$ cat src/rtl/arc4_pkg.sv
// Shared types and constants for the ARC4 phase sequencer.
// Phase codes double as the S-memory grant select.
package arc4_pkg;

  localparam int unsigned TIMEOUT_CYC_DEF = 4096;

  localparam logic [1:0] PH_IDLE = 2'd0;
  localparam logic [1:0] PH_INIT = 2'd1;
  localparam logic [1:0] PH_KSA  = 2'd2;
  localparam logic [1:0] PH_PRGA = 2'd3;

  typedef enum logic [2:0] {
    StIdle,
    StInitGo,
    StInitWait,
    StKsaGo,
    StKsaWait,
    StPrgaGo,
    StPrgaWait,
    StFail
  } state_e;

  function automatic logic [1:0] state_phase(input state_e s);
    case (s)
      StInitGo, StInitWait: return PH_INIT;
      StKsaGo, StKsaWait:   return PH_KSA;
      StPrgaGo, StPrgaWait: return PH_PRGA;
      default:              return PH_IDLE;
    endcase
  endfunction

  function automatic logic state_is_go(input state_e s);
    return (s == StInitGo) || (s == StKsaGo) || (s == StPrgaGo);
  endfunction

  function automatic logic state_is_wait(input state_e s);
    return (s == StInitWait) || (s == StKsaWait) || (s == StPrgaWait);
  endfunction

endpackage

$ cat src/rtl/s_mem_mux.sv
// Zero-latency S-memory port mux; grant 0 parks the port with writes disabled.
module s_mem_mux
  import arc4_pkg::*;
(
  input  logic [1:0] sel,
  input  logic [7:0] init_addr,
  input  logic [7:0] init_wrdata,
  input  logic       init_wren,
  input  logic [7:0] ksa_addr,
  input  logic [7:0] ksa_wrdata,
  input  logic       ksa_wren,
  input  logic [7:0] prga_addr,
  input  logic [7:0] prga_wrdata,
  input  logic       prga_wren,
  output logic [7:0] s_addr,
  output logic [7:0] s_wrdata,
  output logic       s_wren
);

  always_comb begin
    s_addr   = '0;
    s_wrdata = '0;
    s_wren   = 1'b0;
    unique case (sel)
      PH_INIT: begin
        s_addr   = init_addr;
        s_wrdata = init_wrdata;
        s_wren   = init_wren;
      end
      PH_KSA: begin
        s_addr   = ksa_addr;
        s_wrdata = ksa_wrdata;
        s_wren   = ksa_wren;
      end
      PH_PRGA: begin
        s_addr   = prga_addr;
        s_wrdata = prga_wrdata;
        s_wren   = prga_wren;
      end
      default: ;
    endcase
  end

endmodule

$ cat src/rtl/arc4_seq.sv
// Sequences the init, ksa and prga clients in order, owns the shared S-memory
// port, and aborts any phase that exceeds the watchdog limit.
module arc4_seq
  import arc4_pkg::*;
#(
  parameter int unsigned TIMEOUT_CYC = TIMEOUT_CYC_DEF
) (
  input  logic        clk,
  input  logic        rst,
  input  logic        en,
  output logic        rdy,
  output logic        err,
  input  logic [23:0] key,
  output logic [23:0] key_q,
  output logic [1:0]  phase,
  output logic        init_en,
  output logic        ksa_en,
  output logic        prga_en,
  input  logic        init_rdy,
  input  logic        ksa_rdy,
  input  logic        prga_rdy,
  input  logic [7:0]  init_addr,
  input  logic [7:0]  init_wrdata,
  input  logic        init_wren,
  input  logic [7:0]  ksa_addr,
  input  logic [7:0]  ksa_wrdata,
  input  logic        ksa_wren,
  input  logic [7:0]  prga_addr,
  input  logic [7:0]  prga_wrdata,
  input  logic        prga_wren,
  output logic [7:0]  s_addr,
  output logic [7:0]  s_wrdata,
  output logic        s_wren
);

  localparam int unsigned WdW = (TIMEOUT_CYC > 2) ? $clog2(TIMEOUT_CYC) : 1;
  localparam logic [WdW-1:0] WdLast = WdW'(TIMEOUT_CYC - 1);

  state_e         state_q, state_d;
  logic [WdW-1:0] wd_q, wd_d, wd_inc;
  logic           busy_seen_q, busy_seen_d;
  logic           err_q, err_d;
  logic [23:0]    key_d;
  logic [1:0]     grant;
  logic           cur_rdy, in_phase, wd_expire, go_fire, done;

  assign grant     = state_phase(state_q);
  assign in_phase  = state_is_go(state_q) || state_is_wait(state_q);
  assign wd_inc    = wd_q + 1'b1;
  // The counter reaching its last value forces FAIL in the same edge, so it never wraps.
  assign wd_expire = in_phase && (wd_inc == WdLast);
  assign go_fire   = state_is_go(state_q) && cur_rdy && !wd_expire;
  // A rdy still high right after the start pulse is not completion.
  assign done      = state_is_wait(state_q) && cur_rdy && busy_seen_q;

  always_comb begin
    unique case (grant)
      PH_INIT: cur_rdy = init_rdy;
      PH_KSA:  cur_rdy = ksa_rdy;
      PH_PRGA: cur_rdy = prga_rdy;
      default: cur_rdy = 1'b0;
    endcase
  end

  always_ff @(posedge clk) begin
    if (rst) begin
      state_q     <= StIdle;
      wd_q        <= '0;
      busy_seen_q <= 1'b0;
      err_q       <= 1'b0;
      key_q       <= '0;
    end else begin
      state_q     <= state_d;
      wd_q        <= wd_d;
      busy_seen_q <= busy_seen_d;
      err_q       <= err_d;
      key_q       <= key_d;
    end
  end

  always_comb begin
    state_d = state_q;
    case (state_q)
      StIdle:     if (en) state_d = StInitGo;
      StInitGo:   if (go_fire) state_d = StInitWait;
      StInitWait: if (done) state_d = StKsaGo;
      StKsaGo:    if (go_fire) state_d = StKsaWait;
      StKsaWait:  if (done) state_d = StPrgaGo;
      StPrgaGo:   if (go_fire) state_d = StPrgaWait;
      StPrgaWait: if (done) state_d = StIdle;
      StFail:     state_d = StIdle;
      default:    state_d = StIdle;
    endcase
    if (wd_expire) state_d = StFail;
  end

  always_comb begin
    key_d = key_q;
    err_d = err_q;
    if (state_q == StIdle && en) begin
      key_d = key;
      err_d = 1'b0;
    end
    if (state_d == StFail) err_d = 1'b1;

    busy_seen_d = state_is_wait(state_q) ? (busy_seen_q || !cur_rdy) : 1'b0;

    if (state_is_go(state_d) && (state_d != state_q)) begin
      wd_d = '0;
    end else if (in_phase) begin
      wd_d = wd_inc;
    end else begin
      wd_d = '0;
    end
  end

  always_comb begin
    rdy     = (state_q == StIdle);
    init_en = go_fire && (grant == PH_INIT);
    ksa_en  = go_fire && (grant == PH_KSA);
    prga_en = go_fire && (grant == PH_PRGA);
    phase   = grant;
    err     = err_q;
  end

  s_mem_mux u_s_mem_mux (
    .sel         (grant),
    .init_addr   (init_addr),
    .init_wrdata (init_wrdata),
    .init_wren   (init_wren),
    .ksa_addr    (ksa_addr),
    .ksa_wrdata  (ksa_wrdata),
    .ksa_wren    (ksa_wren),
    .prga_addr   (prga_addr),
    .prga_wrdata (prga_wrdata),
    .prga_wren   (prga_wren),
    .s_addr      (s_addr),
    .s_wrdata    (s_wrdata),
    .s_wren      (s_wren)
  );

endmodule

$ cat config.mk
export PLATFORM = asap7
export DESIGN_NAME = arc4_seq
export DESIGN_NICKNAME = d
export VERILOG_FILES = /design/src/rtl/arc4_pkg.sv /design/src/rtl/s_mem_mux.sv /design/src/rtl/arc4_seq.sv
export SDC_FILE = /design/constraint.sdc
export NUM_CORES = 1
export LEC_CHECK = 0
export BUFFER_PORTS_ARGS = -buffer_cell BUFx2_ASAP7_75t_R
export CELL_PAD_IN_SITES_DETAIL_PLACEMENT = 1
export CELL_PAD_IN_SITES_GLOBAL_PLACEMENT = 2
export CORE_MARGIN = 1
export CORE_UTILIZATION = 28
export CORNER = TC
export CTS_CLUSTER_DIAMETER = 50
export DETAILED_ROUTE_END_ITERATION = 7
export GPL_TIMING_DRIVEN = 1
export MAX_ROUTING_LAYER = M5
export PLACE_DENSITY = 0.9
export SLEW_MARGIN = 10
export SYNTH_ARGS = -nofsm -noshare
export SYNTH_HDL_FRONTEND = slang
export SYNTH_SLANG_ARGS = --single-unit
$ cat constraint.sdc
# times in ps, capacitances in fF
create_clock -name clk -period 340 [get_ports clk]
set_input_delay 34 -clock clk [delete_from_list [all_inputs] [get_ports clk]]
set_output_delay 34 -clock clk [all_outputs]
set_load 2 [all_outputs]
# [Yosys cells after proc, flatten, opt, wreduce, memory -nomap -nowiden]
# Index checks and enable logic that the tools add are counted.
[classes] addsub=1 eq_ne=16 n_mux=16 bitwise_logic=2 n_reduce_logical=27
[op_table] operator="case mux 8 bit (3 select lines)" count=2
[op_table] operator="2-to-1 mux 3 bit" count=8
[op_table] operator="case mux 3 bit (8 select lines)" count=1
[op_table] operator="equality test 3 bit (second input constant)" count=6
[op_table] operator="adder 12 x 1 -> 12 bit (second input constant)" count=1
[op_table] operator="equality test 12 bit (second input constant)" count=1
[op_table] operator="logical AND 1 bit" count=10
[op_table] operator="equality test 3 x 2 -> 1 bit (second input constant)" count=3
[op_table] operator="logical OR 1 bit" count=8
[op_table] operator="OR reduction 2 bit" count=4
[op_table] operator="equality test 3 x 1 -> 1 bit (second input constant)" count=2
[op_table] operator="case mux 1 bit (3 select lines)" count=2
[op_table] operator="case mux 2 bit (3 select lines)" count=1
[op_table] operator="equality test 2 bit (second input constant)" count=2
[op_table] operator="zero test 3 bit" count=1
[op_table] operator="!= test 3 bit" count=1
[op_table] operator="OR reduction 3 bit" count=1
[op_table] operator="equality test 2 x 1 -> 1 bit (second input constant)" count=1
[op_table] operator="zero test 1 bit" count=2
[op_table] operator="2-to-1 mux 1 bit" count=2
[op_table] operator="NOT 1 bit" count=2
[op_table] operator="nonzero test 2 bit" count=1
[totals] reg_bits=41 input_bits=81 elab_cells=67

# [Depth between registers and ports, before layout]
# Gate-level depths: netlist of the first run.
[depth] depth_word=15 mapped_depth=10 depth_no_buf=6

# [By module]
# A second synthesis of the first run with hierarchy kept.
[unflattened] cells_unflattened=278 area_unflattened_um2=34.146
[modules_own_cells] module="arc4_seq" instances=1 cells_each=220 area_per_inst_um2=27.994
[modules_own_cells] module="s_mem_mux" instances=1 cells_each=58 area_per_inst_um2=6.153

# [Least setup slack after synthesis of the first run]
# OpenSTA, ideal clock, no wires.
[synth_timing] path_kind="register -> register" start="reg state_q[2]" end="reg wd_q[0]" setup_ps=20.2 t_arrival_ps=302.2 required_ps=319.8 slack_ps=17.6 path_stages_with_launch=11 n_path_buf=4 period_less_slack_ps=322.4 cell_sequence="DFFHQNx1 BUFx6f AND3x1 BUFx6f OR4x1 AO21x1 OR5x1 BUFx6f NAND2x2 BUFx6f OA211x2"
[synth_between] elab_chain_cells=15
[synth_lines] element="start: declaration" line_no="arc4_seq.sv:39" text="state_e state_q, state_d;"
[synth_lines] element="start signal: assignment" line_no="arc4_seq.sv:67" text="state_q <= StIdle;"
[synth_lines] element="start signal: assignment" line_no="arc4_seq.sv:73" text="state_q <= state_d;"
[synth_lines] element="equality test 3 bit (tied with other cells)" line_no="arc4_pkg.sv:24, arc4_pkg.sv:37, arc4_seq.sv:83"
[synth_lines] element="OR reduction 2 bit (tied with other cells)" line_no="arc4_pkg.sv:24" text="case (s)"
[synth_lines] element="case mux 2 bit (3 select lines) (tied with other cells)" line_no="arc4_pkg.sv:24"
[synth_lines] element="equality test 2 bit (tied with other cells)" line_no="arc4_seq.sv:57" text="unique case (grant)"
[synth_lines] element="case mux 1 bit (3 select lines) or logical AND 1 bit (tied branches)" line_no="arc4_seq.sv:57, arc4_seq.sv:51"
[synth_lines] element="logical AND 1 bit (tied with other cells)" line_no="arc4_seq.sv:54" text="assign done = state_is_wait(state_q) && cur_rdy && busy_seen_q;"
[synth_lines] element="logical AND 1 bit (on tied branches)" line_no="arc4_seq.sv:54, arc4_seq.sv:52"
[synth_lines] element="2-to-1 mux 3 bit (tied with other cells)" line_no="arc4_seq.sv:90" text="StPrgaWait: if (done) state_d = StIdle;"
[synth_lines] element="case mux 3 bit (8 select lines)" line_no="arc4_seq.sv:83" text="case (state_q)"
[synth_lines] element="2-to-1 mux 3 bit" line_no="arc4_seq.sv:94" text="if (wd_expire) state_d = StFail;"
[synth_lines] element="equality test 3 x 1 -> 1 bit or equality test 3 x 2 -> 1 bit (tied branches)" line_no="arc4_pkg.sv:33" text="return (s == StInitGo) || (s == StKsaGo) || (s == StPrgaGo);"
[synth_lines] element="logical OR 1 bit (2 in series)" line_no="arc4_pkg.sv:33"
[synth_lines] element="logical AND 1 bit" line_no="arc4_seq.sv:108" text="if (state_is_go(state_d) && (state_d != state_q)) begin"
[synth_lines] element="OR reduction 3 bit (no source line) (*)"
[synth_lines] element="end signal: assignment" line_no="arc4_seq.sv:74" text="wd_q <= wd_d;"
[synth_lines] element="end: declaration" line_no="arc4_seq.sv:40" text="logic [WdW-1:0] wd_q, wd_d, wd_inc;"
# Every way passes the cells marked *; elsewhere a longest branch is shown, timed or not.
# A chain may end at the register's enable or synchronous reset.

# [Worst setup path after layout of the first run]
[layout_timing] start="reg wd_q[0]" end="out init_en"
[layout_between] elab_chain_cells=6
[layout_lines] element="adder 12 x 1 -> 12 bit" line_no="arc4_seq.sv:49" text="assign wd_inc = wd_q + 1'b1;"
[layout_lines] element="equality test 12 bit" line_no="arc4_seq.sv:51" text="assign wd_expire = in_phase && (wd_inc == WdLast);"
[layout_lines] element="logical AND 1 bit" line_no="arc4_seq.sv:51"
[layout_lines] element="zero test 1 bit" line_no="arc4_seq.sv:52" text="assign go_fire = state_is_go(state_q) && cur_rdy && !wd_expire;"
[layout_lines] element="logical AND 1 bit" line_no="arc4_seq.sv:52"
[layout_lines] element="logical AND 1 bit" line_no="arc4_seq.sv:119" text="init_en = go_fire && (grant == PH_INIT);"
[layout_lines] element="end: declaration" line_no="arc4_seq.sv:16" text="output logic init_en,"
# Every way passes these cells.

==> results of run 1 <==
per-stage QoR:
step	total power [uW]	util (%)	TNS, ps	area [sq um]
6_report	388	39.4	0	46.9
2_1_floorplan	243	-	0	34.2
5_1_grt	401	39.4	-135	46.9
3_3_place_gp	279	37.5	0	44.7
4_1_cts	391	39.2	0	46.6
3_5_place_dp	280	37.5	0	44.7
worst reg2reg max path, delay by kind of cell, from the launching register on:
family	cells	stage delay, ps
flip-flops	1	56
AO/OA/AOI/OAI	3	95
buffers and inverters	3	78
AND/OR/NAND/NOR	2	88
final cells by class:
| cell class | instances | share of cell area, % |
|---|---|---|
| clock buffer | 7 | 2.27 |
| clock inverter | 1 | 0.155 |
| inverter | 33 | 3.14 |
| multi-input combinational | 176 | 40.0 |
| sequential | 41 | 25.5 |
| tap | 80 | 4.97 |
| timing repair buffer | 149 | 24.0 |
worst paths after layout:
| check | startpoint | cells past startpoint | endpoint |
|---|---|---|---|
| max | wd_q[0] | 5 | init_en |
| min reg2reg | err | 2 | err |
| min | rst | 3 | state_q[0] |
| max reg2reg | state_q[2] | 8 | wd_q[6] |
kinds of logic after synthesis:
family,Yosys count,share of synthesized area (%)
compound gates,116,36.5
xor+xnor,8,3.75
buf+inv,57,10.5
simple gates,52,14.2
flops,41,35.0
registers in the layout, summed over array words and instances (netlist names):
name / flops
key_q: 24
wd_q: 12
state_q: 3
busy_seen_q: 1
err: 1
power by group:
part	total, uW	switching (uW)	internal, uW
registers	159	3.26	156
logic	117	55.0	62.2
clock network	112	49.7	62.4
total	388	108	280
layer usage:
metal	GRT usage, %	vias to the layer above	wire, um
M6	-	0	0
M3	12.0	180	404
M5	3.10	0	94
M4	2.88	106	81
M2	14.2	1592	358
M1	-	1230	-
M7	-	-	0
cell usage in the layout, fill, tap and decap left out, drive strengths merged:
cell    netlist  routed
OA211        38      38
BUF          24     156
AOI221        1       1
AND3          5       5
AO22         17      17
AND2         20      20
NAND2         5       5
AND4          3       3
OR3           5       5
DFFHQN       41      41
INV          33      34
OAI21         4       4
AOI21         1       1
OR5           2       2
XNOR2         2       2
XOR2          6       6
NOR2          5       5
OA21          9       9
AOI211        1       1
OR2           4       4
OR4           3       3
AO21         45      45
what timing repair did:
item                                    CTS  global route
gates cloned                              0             0
hold buffers                              1             0
hold endpoints to repair                  1             0
pin swaps                                 5             2
setup buffers                             6             3
endpoints found under the setup margin   20            30
gates resized for setup                   6             3
==> flow_summary.yaml, run 1 <==
outcome:
  status: "complete, no violations"
placement:
  post-place-cells: 469
  gp_congestion: 0.534
  io_buffer_count: 128
  dp_hpwl_um: 725
  dp_slack_ps: 15.9
synthesis:
  yosysUniqueCellTypes: 28
  yosys_most_used_dff: "DFFHQNx1"
  syn-num-nets: 355
  avgSynthCellArea_sq_um: 0.125
  async_flop_share_pct: 0
  synth_common_cells: "AO21x1 (45), DFFHQNx1 (41), OA211x2 (38), INVx1 (32), AND2x2 (19)"
  ys_seq_area_share_pct: 35.0
  synth_area_sq_um: 34.2
  yosys_warnings: 1
  ys_ff_latch: 41
  yosysMostFrequentCell: "AO21x1"
  synthCells: 274
  yosysTopAreaCell: "DFFHQNx1"
  yosys-top-cells-area: "DFFHQNx1 (35%), OA211x2 (13%), AO21x1 (12%), AO22x1 (6.5%), AND2x2 (4.9%)"
  synth_top_cell_area_share_pct: 35.0
setup_path:
  crit_family: "simple AND/OR/NAND/NOR gates"
  worst_setup_path_start_kind: "flip-flop"
  arrival_ps: 305
  end_kind: "output port"
  crit_chain: "OR3x1 -> OA21x2 -> OR5x2 -> AND4x1 -> BUFx3"
  required_ps: 306
  timing.critical_path.buf_inv: 1
  cp_max_fo: 6
  critPathMaxStageDelay_ps: 70
  critPathSlowestCell: "DFFHQNx1"
  critPathKind: "reg -> out"
  r2r_slack_ps: 19
clock_network:
  cts_buffer_depth: 2
  clk_latency_ps: 57
  numClockSinks: 41
  numCtsBuffers: 5
  clk_pin_slew_ps: 25
  cts_max_level: 2
  cts_tree: "built"
  root_buffer: "BUFx4"
timing:
  rsz0062_at_grt: "yes"
  tightest_slew_ps: 171
  post-route-period-util_pct: 99.7
  worst_hold_slack_ps: 4.50
  slew_headroom_pct: 46.6
  finalClockSkew_ps: 3.41
  final_max_slew_viol_count: 0
  min_period_ps: 339
  hold_viol_final: 0
  setup_viol: 0
  fmax_mhz: 2950
  setup_slack_ps: 1.12
floorplanning:
  ios: 129
  core_sq_um: 119
  die-area_sq_um: 170
  rows: 40
  die_w_um: 13.1
  die_y_um: 13.1
  start_util_pct: 28.7
grt:
  grt_pass1_wl_um: 1440
  gr-usage-all-layers_pct: 8.48
  gr-total-overflow: 0
  grt_pass1_vias: 3150
  grt_max_degree: 29
drt:
  drc: 0
  ant_nets: 0
  dr_total_vias: 3108
  wl_per_cell_um: 1.93
  drt_iter0_drc: 69
  vias_per_cell: 6.38
  routed_wl_um: 939
  drt-pass1-iter-count: 2
cells_and_area:
  final_cell_count_no_fill: 487
  fillers: 814
  area_growth_pct: 37.2
  antennaDiodeCount: 0
  regArea_sq_um: 12.0
  drive_gt1_share_pct: 59.2
  nNetsFinal: 487
  multi_input_area_sq_um: 18.7
job:
  drv_cap: 0
power_and_ir_drop:
  powerDensity_mw_per_mm2: 8280
  peakVddDrop_mv: 4.22
  p_leak_uw: 0.0438
worst_hold_path:
  hold_class: "in -> reg"
(Power assumes the default switching activity.)
==> run 2, diff against run 1 <==
CORE_UTILIZATION = 25   (was 28)
MAX_ROUTING_LAYER = unset   (was M5)
PLACE_DENSITY = 0.85   (was 0.9)
clock period = 308 ps   (was 340 ps; I/O delays follow)
==> run 2 against run 1 <==
Against the previous run: the flow now finishes with violations (setup timing); non-clock buffer count up 18; hold slack hardly changed; global-route usage is 2.2 points lower; worst setup slack got worse by 40 ps; final cell count grew 5.1%; die area grew 10%; first-iteration DRC count decreased by 48%; sequential cell count stayed put; critical endpoint is now prga_en; critical path type unchanged; count of clock-buffer cells in the layout increased by 1; largest power group unchanged.
==> flow_summary.yaml, run 2 (synthesized netlist as in run 1, its figures left out) <==
outcome:
  status: "finished with violations"
  violations: "setup timing"
grt:
  grt_pass1_vias: 3073
  grt_max_degree: 28
  gr-total-overflow: 0
  grt_pass1_wl_um: 1560
  gr-usage-all-layers_pct: 6.24
timing:
  fmax_mhz: 2880
  tightest_slew_ps: 102
  min_period_ps: 347
  finalClockSkew_ps: 3.66
  rsz0062_at_grt: "yes"
  setup_viol: 25
  hold_viol_final: 0
  slew_headroom_pct: 68.2
  final_max_slew_viol_count: 0
  setup_slack_ps: -38.7
  worst_hold_slack_ps: 4.53
  post-route-period-util_pct: 113
cells_and_area:
  fin_area_sq_um: 48.7
  top_register: "key_q"
  fin_util_pct: 35.9
  area_growth_pct: 42.3
  nNetsFinal: 506
  largest_register_ffs: 24
  antennaDiodeCount: 0
  final_common_cell: "BUFx2"
  largestRegisters: "key_q: 24 flops, wd_q: 12 flops, state_q: 3 flops"
  drive_gt1_share_pct: 60.6
  final_cell_mix: "BUFx2 (130), AO21x1 (45), DFFHQNx1 (41), OA211x2 (38), BUFx3 (33)"
setup_path:
  end_kind: "output port"
  critPathKind: "reg -> out"
  arrival_ps: 316
  critPathSlowestCell: "DFFHQNx1"
  cp-startpoint: "state_q[0]"
  r2r-start: "state_q[0]"
  crit_chain: "AND3x1 -> OR4x1 -> AO21x1 -> OR5x1 -> BUFx6f -> AND4x1 -> BUFx3"
  worst_setup_path_start_kind: "flip-flop"
  critPathMaxStageDelay_ps: 60
  timing.critical_path.buf_inv: 2
  cp_max_fo: 5
  required_ps: 277
  crit_family: "simple AND/OR/NAND/NOR gates"
placement:
  dp_hpwl_um: 763
  dp_slack_ps: 8.32
  dpl-instance-area_sq_um: 46.5
  io_buffer_count: 128
  gp_congestion: 0.561
power_and_ir_drop:
  p_leak_uw: 0.0476
  peakVddDrop_mv: 2.42
  total_power_uw: 397
  powerDensity_mw_per_mm2: 8170
floorplanning:
  rows: 43
  start_util_pct: 25.2
  ios: 129
  die_w_um: 13.7
  die_y_um: 13.7
  core_sq_um: 135
  die-area_sq_um: 188
drt:
  ant_nets: 0
  wl_per_cell_um: 1.94
  vias_per_cell: 6.13
  routed_wl_um: 994
  drt-pass1-iter-count: 2
  drc: 0
  dr_total_vias: 3139
  drt_iter0_drc: 36
clock_network:
  cts_buffer_depth: 2
  cts_tree: "built"
  clk_pin_slew_ps: 24
  clk_latency_ps: 56
  numClockSinks: 41
  numCtsBuffers: 5
  root_buffer: "BUFx4"
  cts_max_level: 2
worst_hold_path:
  hp-start: "key[14]"
  hold_class: "in -> reg"
job:
  drv_cap: 0
-- run 2: worst paths after layout --
kind / end / slack (ps) / cells past startpoint
max reg2reg: wd_q[11] / -0.8 / 9
min: key_q[14] / 5 / 2
max: prga_en / -39 / 7
min reg2reg: err / 77 / 2
-- run 2: area by class of cell --
type                    instances  area, sq um
well taps                      86         2.51
clock buffers                   8        0.729
multi-input cells             177         18.8
repair buffers                167         13.2
fillers                       862         86.8
flip-flops and latches         41         12.0
inverters                      33         1.49
-- run 2: routing by layer --
| layer | GRT usage [%] | wire length [um] | vias to the layer above |
|---|---|---|---|
| M1 | - | - | 1269 |
| M4 | 3.27 | 105 | 59 |
| M3 | 11.3 | 427 | 198 |
| M5 | 2.09 | 44 | 2 |
| M6 | 0 | 0 | 0 |
| M7 | 0 | 0 | - |
| M2 | 14.1 | 416 | 1611 |
-- run 2: power breakdown --
part | leakage (uW) | internal, uW | switching, uW
logic | 0.0376 | 71.6 | 62.1
clock network | 0.000801 | 39.0 | 49.1
registers | 0.00917 | 172 | 3.62
total | 0.0476 | 283 | 115
-- run 2: worst reg2reg max path: stages, from the launching register on --
cell and delay (ps):
DFFHQNx1 60, BUFx6f 29, NOR2x2 16, AND2x4 25
AOI221x1 25, BUFx3 28, OA211x2 31, OR3x1 32
BUFx6f 23, OA211x2 35
-- run 2: what timing repair did --
| item | 4_1_cts | 5_1_grt |
|---|---|---|
| hold buffers | 1 | 1 |
| pin swaps | 3 | 12 |
| resized for setup | 4 | 11 |
| cloned | 0 | 1 |
| endpoints found under the hold margin | 1 | 1 |
| setup buffers | 2 | 7 |
| endpoints found under the setup margin | 20 | 34 |
-- run 2: per-stage QoR --
step / TNS (ps) / std cells
after floorplan: -129 / 274
after global placement: 0 / 492
after detailed placement: 0 / 492
after CTS: -689 / 503
after global routing: -529 / 512
final: -204 / 512
==> run 3, diff against run 2 <==
ABC_AREA = 1   (was unset)
CORE_UTILIZATION = 30   (was 25)
PLACE_DENSITY = 0.87   (was 0.85)
SYNTH_HIERARCHICAL = 1   (was unset)
SYNTH_MINIMUM_KEEP_SIZE = 0   (was unset)
==> run 3 against run 2 <==
Against the previous run: the run still ends with setup timing unresolved; first-iteration DRC count increased by 94%; hold slack improved by 5.3 ps; maximum frequency decreased by 11%; sequential share of layout area decreased by 9.6 points; routed wire length increased by 45%; clock power increased by 74%; worst setup slack got worse by 43 ps; critical endpoint unchanged; largest cell class unchanged.
==> flow_summary.yaml, run 3 <==
power_and_ir_drop:
  p_leak_uw: 0.0835
  powerDensity_mw_per_mm2: 7350
  swShare_pct: 34.2
  peakVddDrop_mv: 2.67
  total_power_uw: 586
  pwr-share-clk_pct: 26.1
  comb_power_share_pct: 43.2
  p_sw_uw: 200
  internal_power_uw: 385
  p_seq_share_pct: 30.7
synthesis:
  synth_area_sq_um: 50.8
  synth_common_cells: "NAND3x1 (72), OA21x2 (51), INVx1 (44), DFFHQNx1 (41), NOR2x1 (25)"
  async_flop_share_pct: 0
  yosys-top-cells-area: "DFFHQNx1 (24%), NAND3x1 (23%), OA21x2 (10%), NOR3x2 (5.7%), NOR2x1 (4.3%)"
  ys_seq_area_share_pct: 23.6
  yosys_warnings: 33
  synthCells: 365
  ys_ff_latch: 41
  yosysUniqueCellTypes: 29
  synth_top_cell_area_share_pct: 23.6
  yosysMostFrequentCell: "NAND3x1"
  avgSynthCellArea_sq_um: 0.139
  syn-num-nets: 446
  yosysTopAreaCell: "DFFHQNx1"
  yosys_most_used_dff: "DFFHQNx1"
cells_and_area:
  drive_gt1_share_pct: 66.3
  final_common_cell: "BUFx2"
  fin_area_sq_um: 79.7
  top_register: "key_q"
  largestRegisters: "key_q: 24 flops, wd_q: 12 flops, state_q: 3 flops"
  antennaDiodeCount: 0
  final_cell_mix: "BUFx2 (132), BUFx3 (106), OA21x2 (51), INVx1 (42), DFFHQNx1 (40)"
  nNetsFinal: 691
  area_growth_pct: 57.0
  largest_register_ffs: 24
  fillers: 1064
setup_path:
  cp-startpoint: "wd_q[3]"
  rr_endpoint: "wd_q[7]"
  worst_setup_path_start_kind: "flip-flop"
  r2r-start: "wd_q[3]"
  endpoint: "prga_en"
  r2r_slack_ps: -77
  ff2ff_path_depth: 15
  end_kind: "output port"
  required_ps: 277
  critPathKind: "reg -> out"
  cp_max_fo: 3
  arrival_ps: 358
floorplanning:
  die-area_sq_um: 225
  rows: 47
  core_sq_um: 164
  die_y_um: 15.0
  die_w_um: 15.0
  start_util_pct: 30.9
  ios: 129
drt:
  drc: 0
  wl_m4_um: 131
  wl_m3_um: 732
  drt-pass1-iter-count: 4
  routed_wl_um: 1440
  dr_total_vias: 4134
  drt_iter0_drc: 70
  ant_nets: 0
  wl_per_cell_um: 2.05
  wl_m2_um: 549
  vias_per_cell: 5.86
placement:
  dpl-instance-area_sq_um: 66.7
  io_buffer_count: 128
  gp_congestion: 0.558
  dp_hpwl_um: 1010
clock_network:
  numClockSinks: 41
  root_buffer: "BUFx4"
  cts_buffer_depth: 2
  numCtsBuffers: 5
  clk_pin_slew_ps: 27
  clk_latency_ps: 57
  cts_tree: "built"
  cts_max_level: 2
outcome:
  violations: "setup timing"
  status: "finished with violations"
timing:
  tightest_slew_ps: 84.8
  worst_hold_slack_ps: 9.85
  finalClockSkew_ps: 3.26
  setup_slack_ps: -81.2
  rsz0062_at_grt: "yes"
  fmax_mhz: 2570
  min_period_ps: 389
  slew_headroom_pct: 73.5
  post-route-period-util_pct: 126
  finalSetupTns_ps: -2312
  setup_viol: 37
  final_max_slew_viol_count: 0
  hold_viol_final: 0
grt:
  gr-total-overflow: 0
  grt_pass1_vias: 4285
  grt_pass1_wl_um: 2190
  gr-usage-all-layers_pct: 7.52
  grt_max_degree: 36
job:
  drv_cap: 0
worst_hold_path:
  holdPathStages: 3
  hold_class: "in -> reg"
==> run 3: power groups by stage <==
stage	Clock (uW)	Sequential, uW	Combinational [uW]
after CTS	154	180	233
after global placement	0	186	205
after floorplan	0	186	150
after global routing	159	180	264
final	153	180	253
after detailed placement	0	186	207
==> run 3: layer usage <==
layer | track usage, % | share of wire, % | up-vias
M1 | - | - | 1639
M2 | 17.2 | 38 | 2261
M3 | 15.3 | 51 | 199
M4 | 2.38 | 9.1 | 35
M5 | 1.52 | 2.0 | 0
M6 | 0 | 0 | 0
M7 | 0 | 0 | -
==> run 3: critical path, stage by stage, from the launching register on <==
cell,delay (ps)
DFFHQNx1,61
BUFx3,25
NOR2x2,14
NAND2x2,22
NOR2x2,21
NAND2x2,16
XOR2x1,29
NAND2x1,17
OAI21x1,17
BUFx3,24
NOR2x2,14
AND2x4,21
BUFx6f,16
==> run 3: layout make-up <==
type	instances	area (sq um)	area share [%]
Timing Repair Buffer	258	22.7	28.5
Timing Repair inverter	3	0.583	0.732
Clock buffer	8	1.46	1.83
Multi-Input combinational cell	250	37.4	46.9
Tap cell	94	2.74	3.44
Sequential cell	41	12.0	15.0
Inverter	51	2.87	3.60
==> run 3: through the flow <==
step           setup WS, ps  utilization (%)  cells
3_3_place_gp          -40.9             40.6    640
3_5_place_dp          -51.6             40.6    640
5_1_grt               -99.2             48.4    705
2_1_floorplan         -63.5                -    365
4_1_cts               -81.3             45.4    697
6_report              -81.2             48.4    705
==> run 3: worst min path at each step <==
stage                  from         to
floorplan            key[0]   key_q[0]
global placement     key[7]   key_q[7]
detailed placement   key[1]   key_q[1]
CTS                  key[1]   key_q[1]
global route        key[22]  key_q[22]
finish              key[10]  key_q[10]
==> run 3: cells by family after synthesis <==
kind of cell,synth area share [%]
simple gates,43.9
compound gates,17.0
buf+inv,12.2
flops,23.6
xor+xnor,3.25
==> run 3: repair_timing <==
item / in CTS / in global routing
setup buffers: 21 / 10
setup endpoints to repair: 35 / 37
hold endpoints to repair: 24 / 0
hold buffers: 24 / 0
pin swaps: 19 / 18
cloned: 4 / 2
resized for setup: 51 / 47
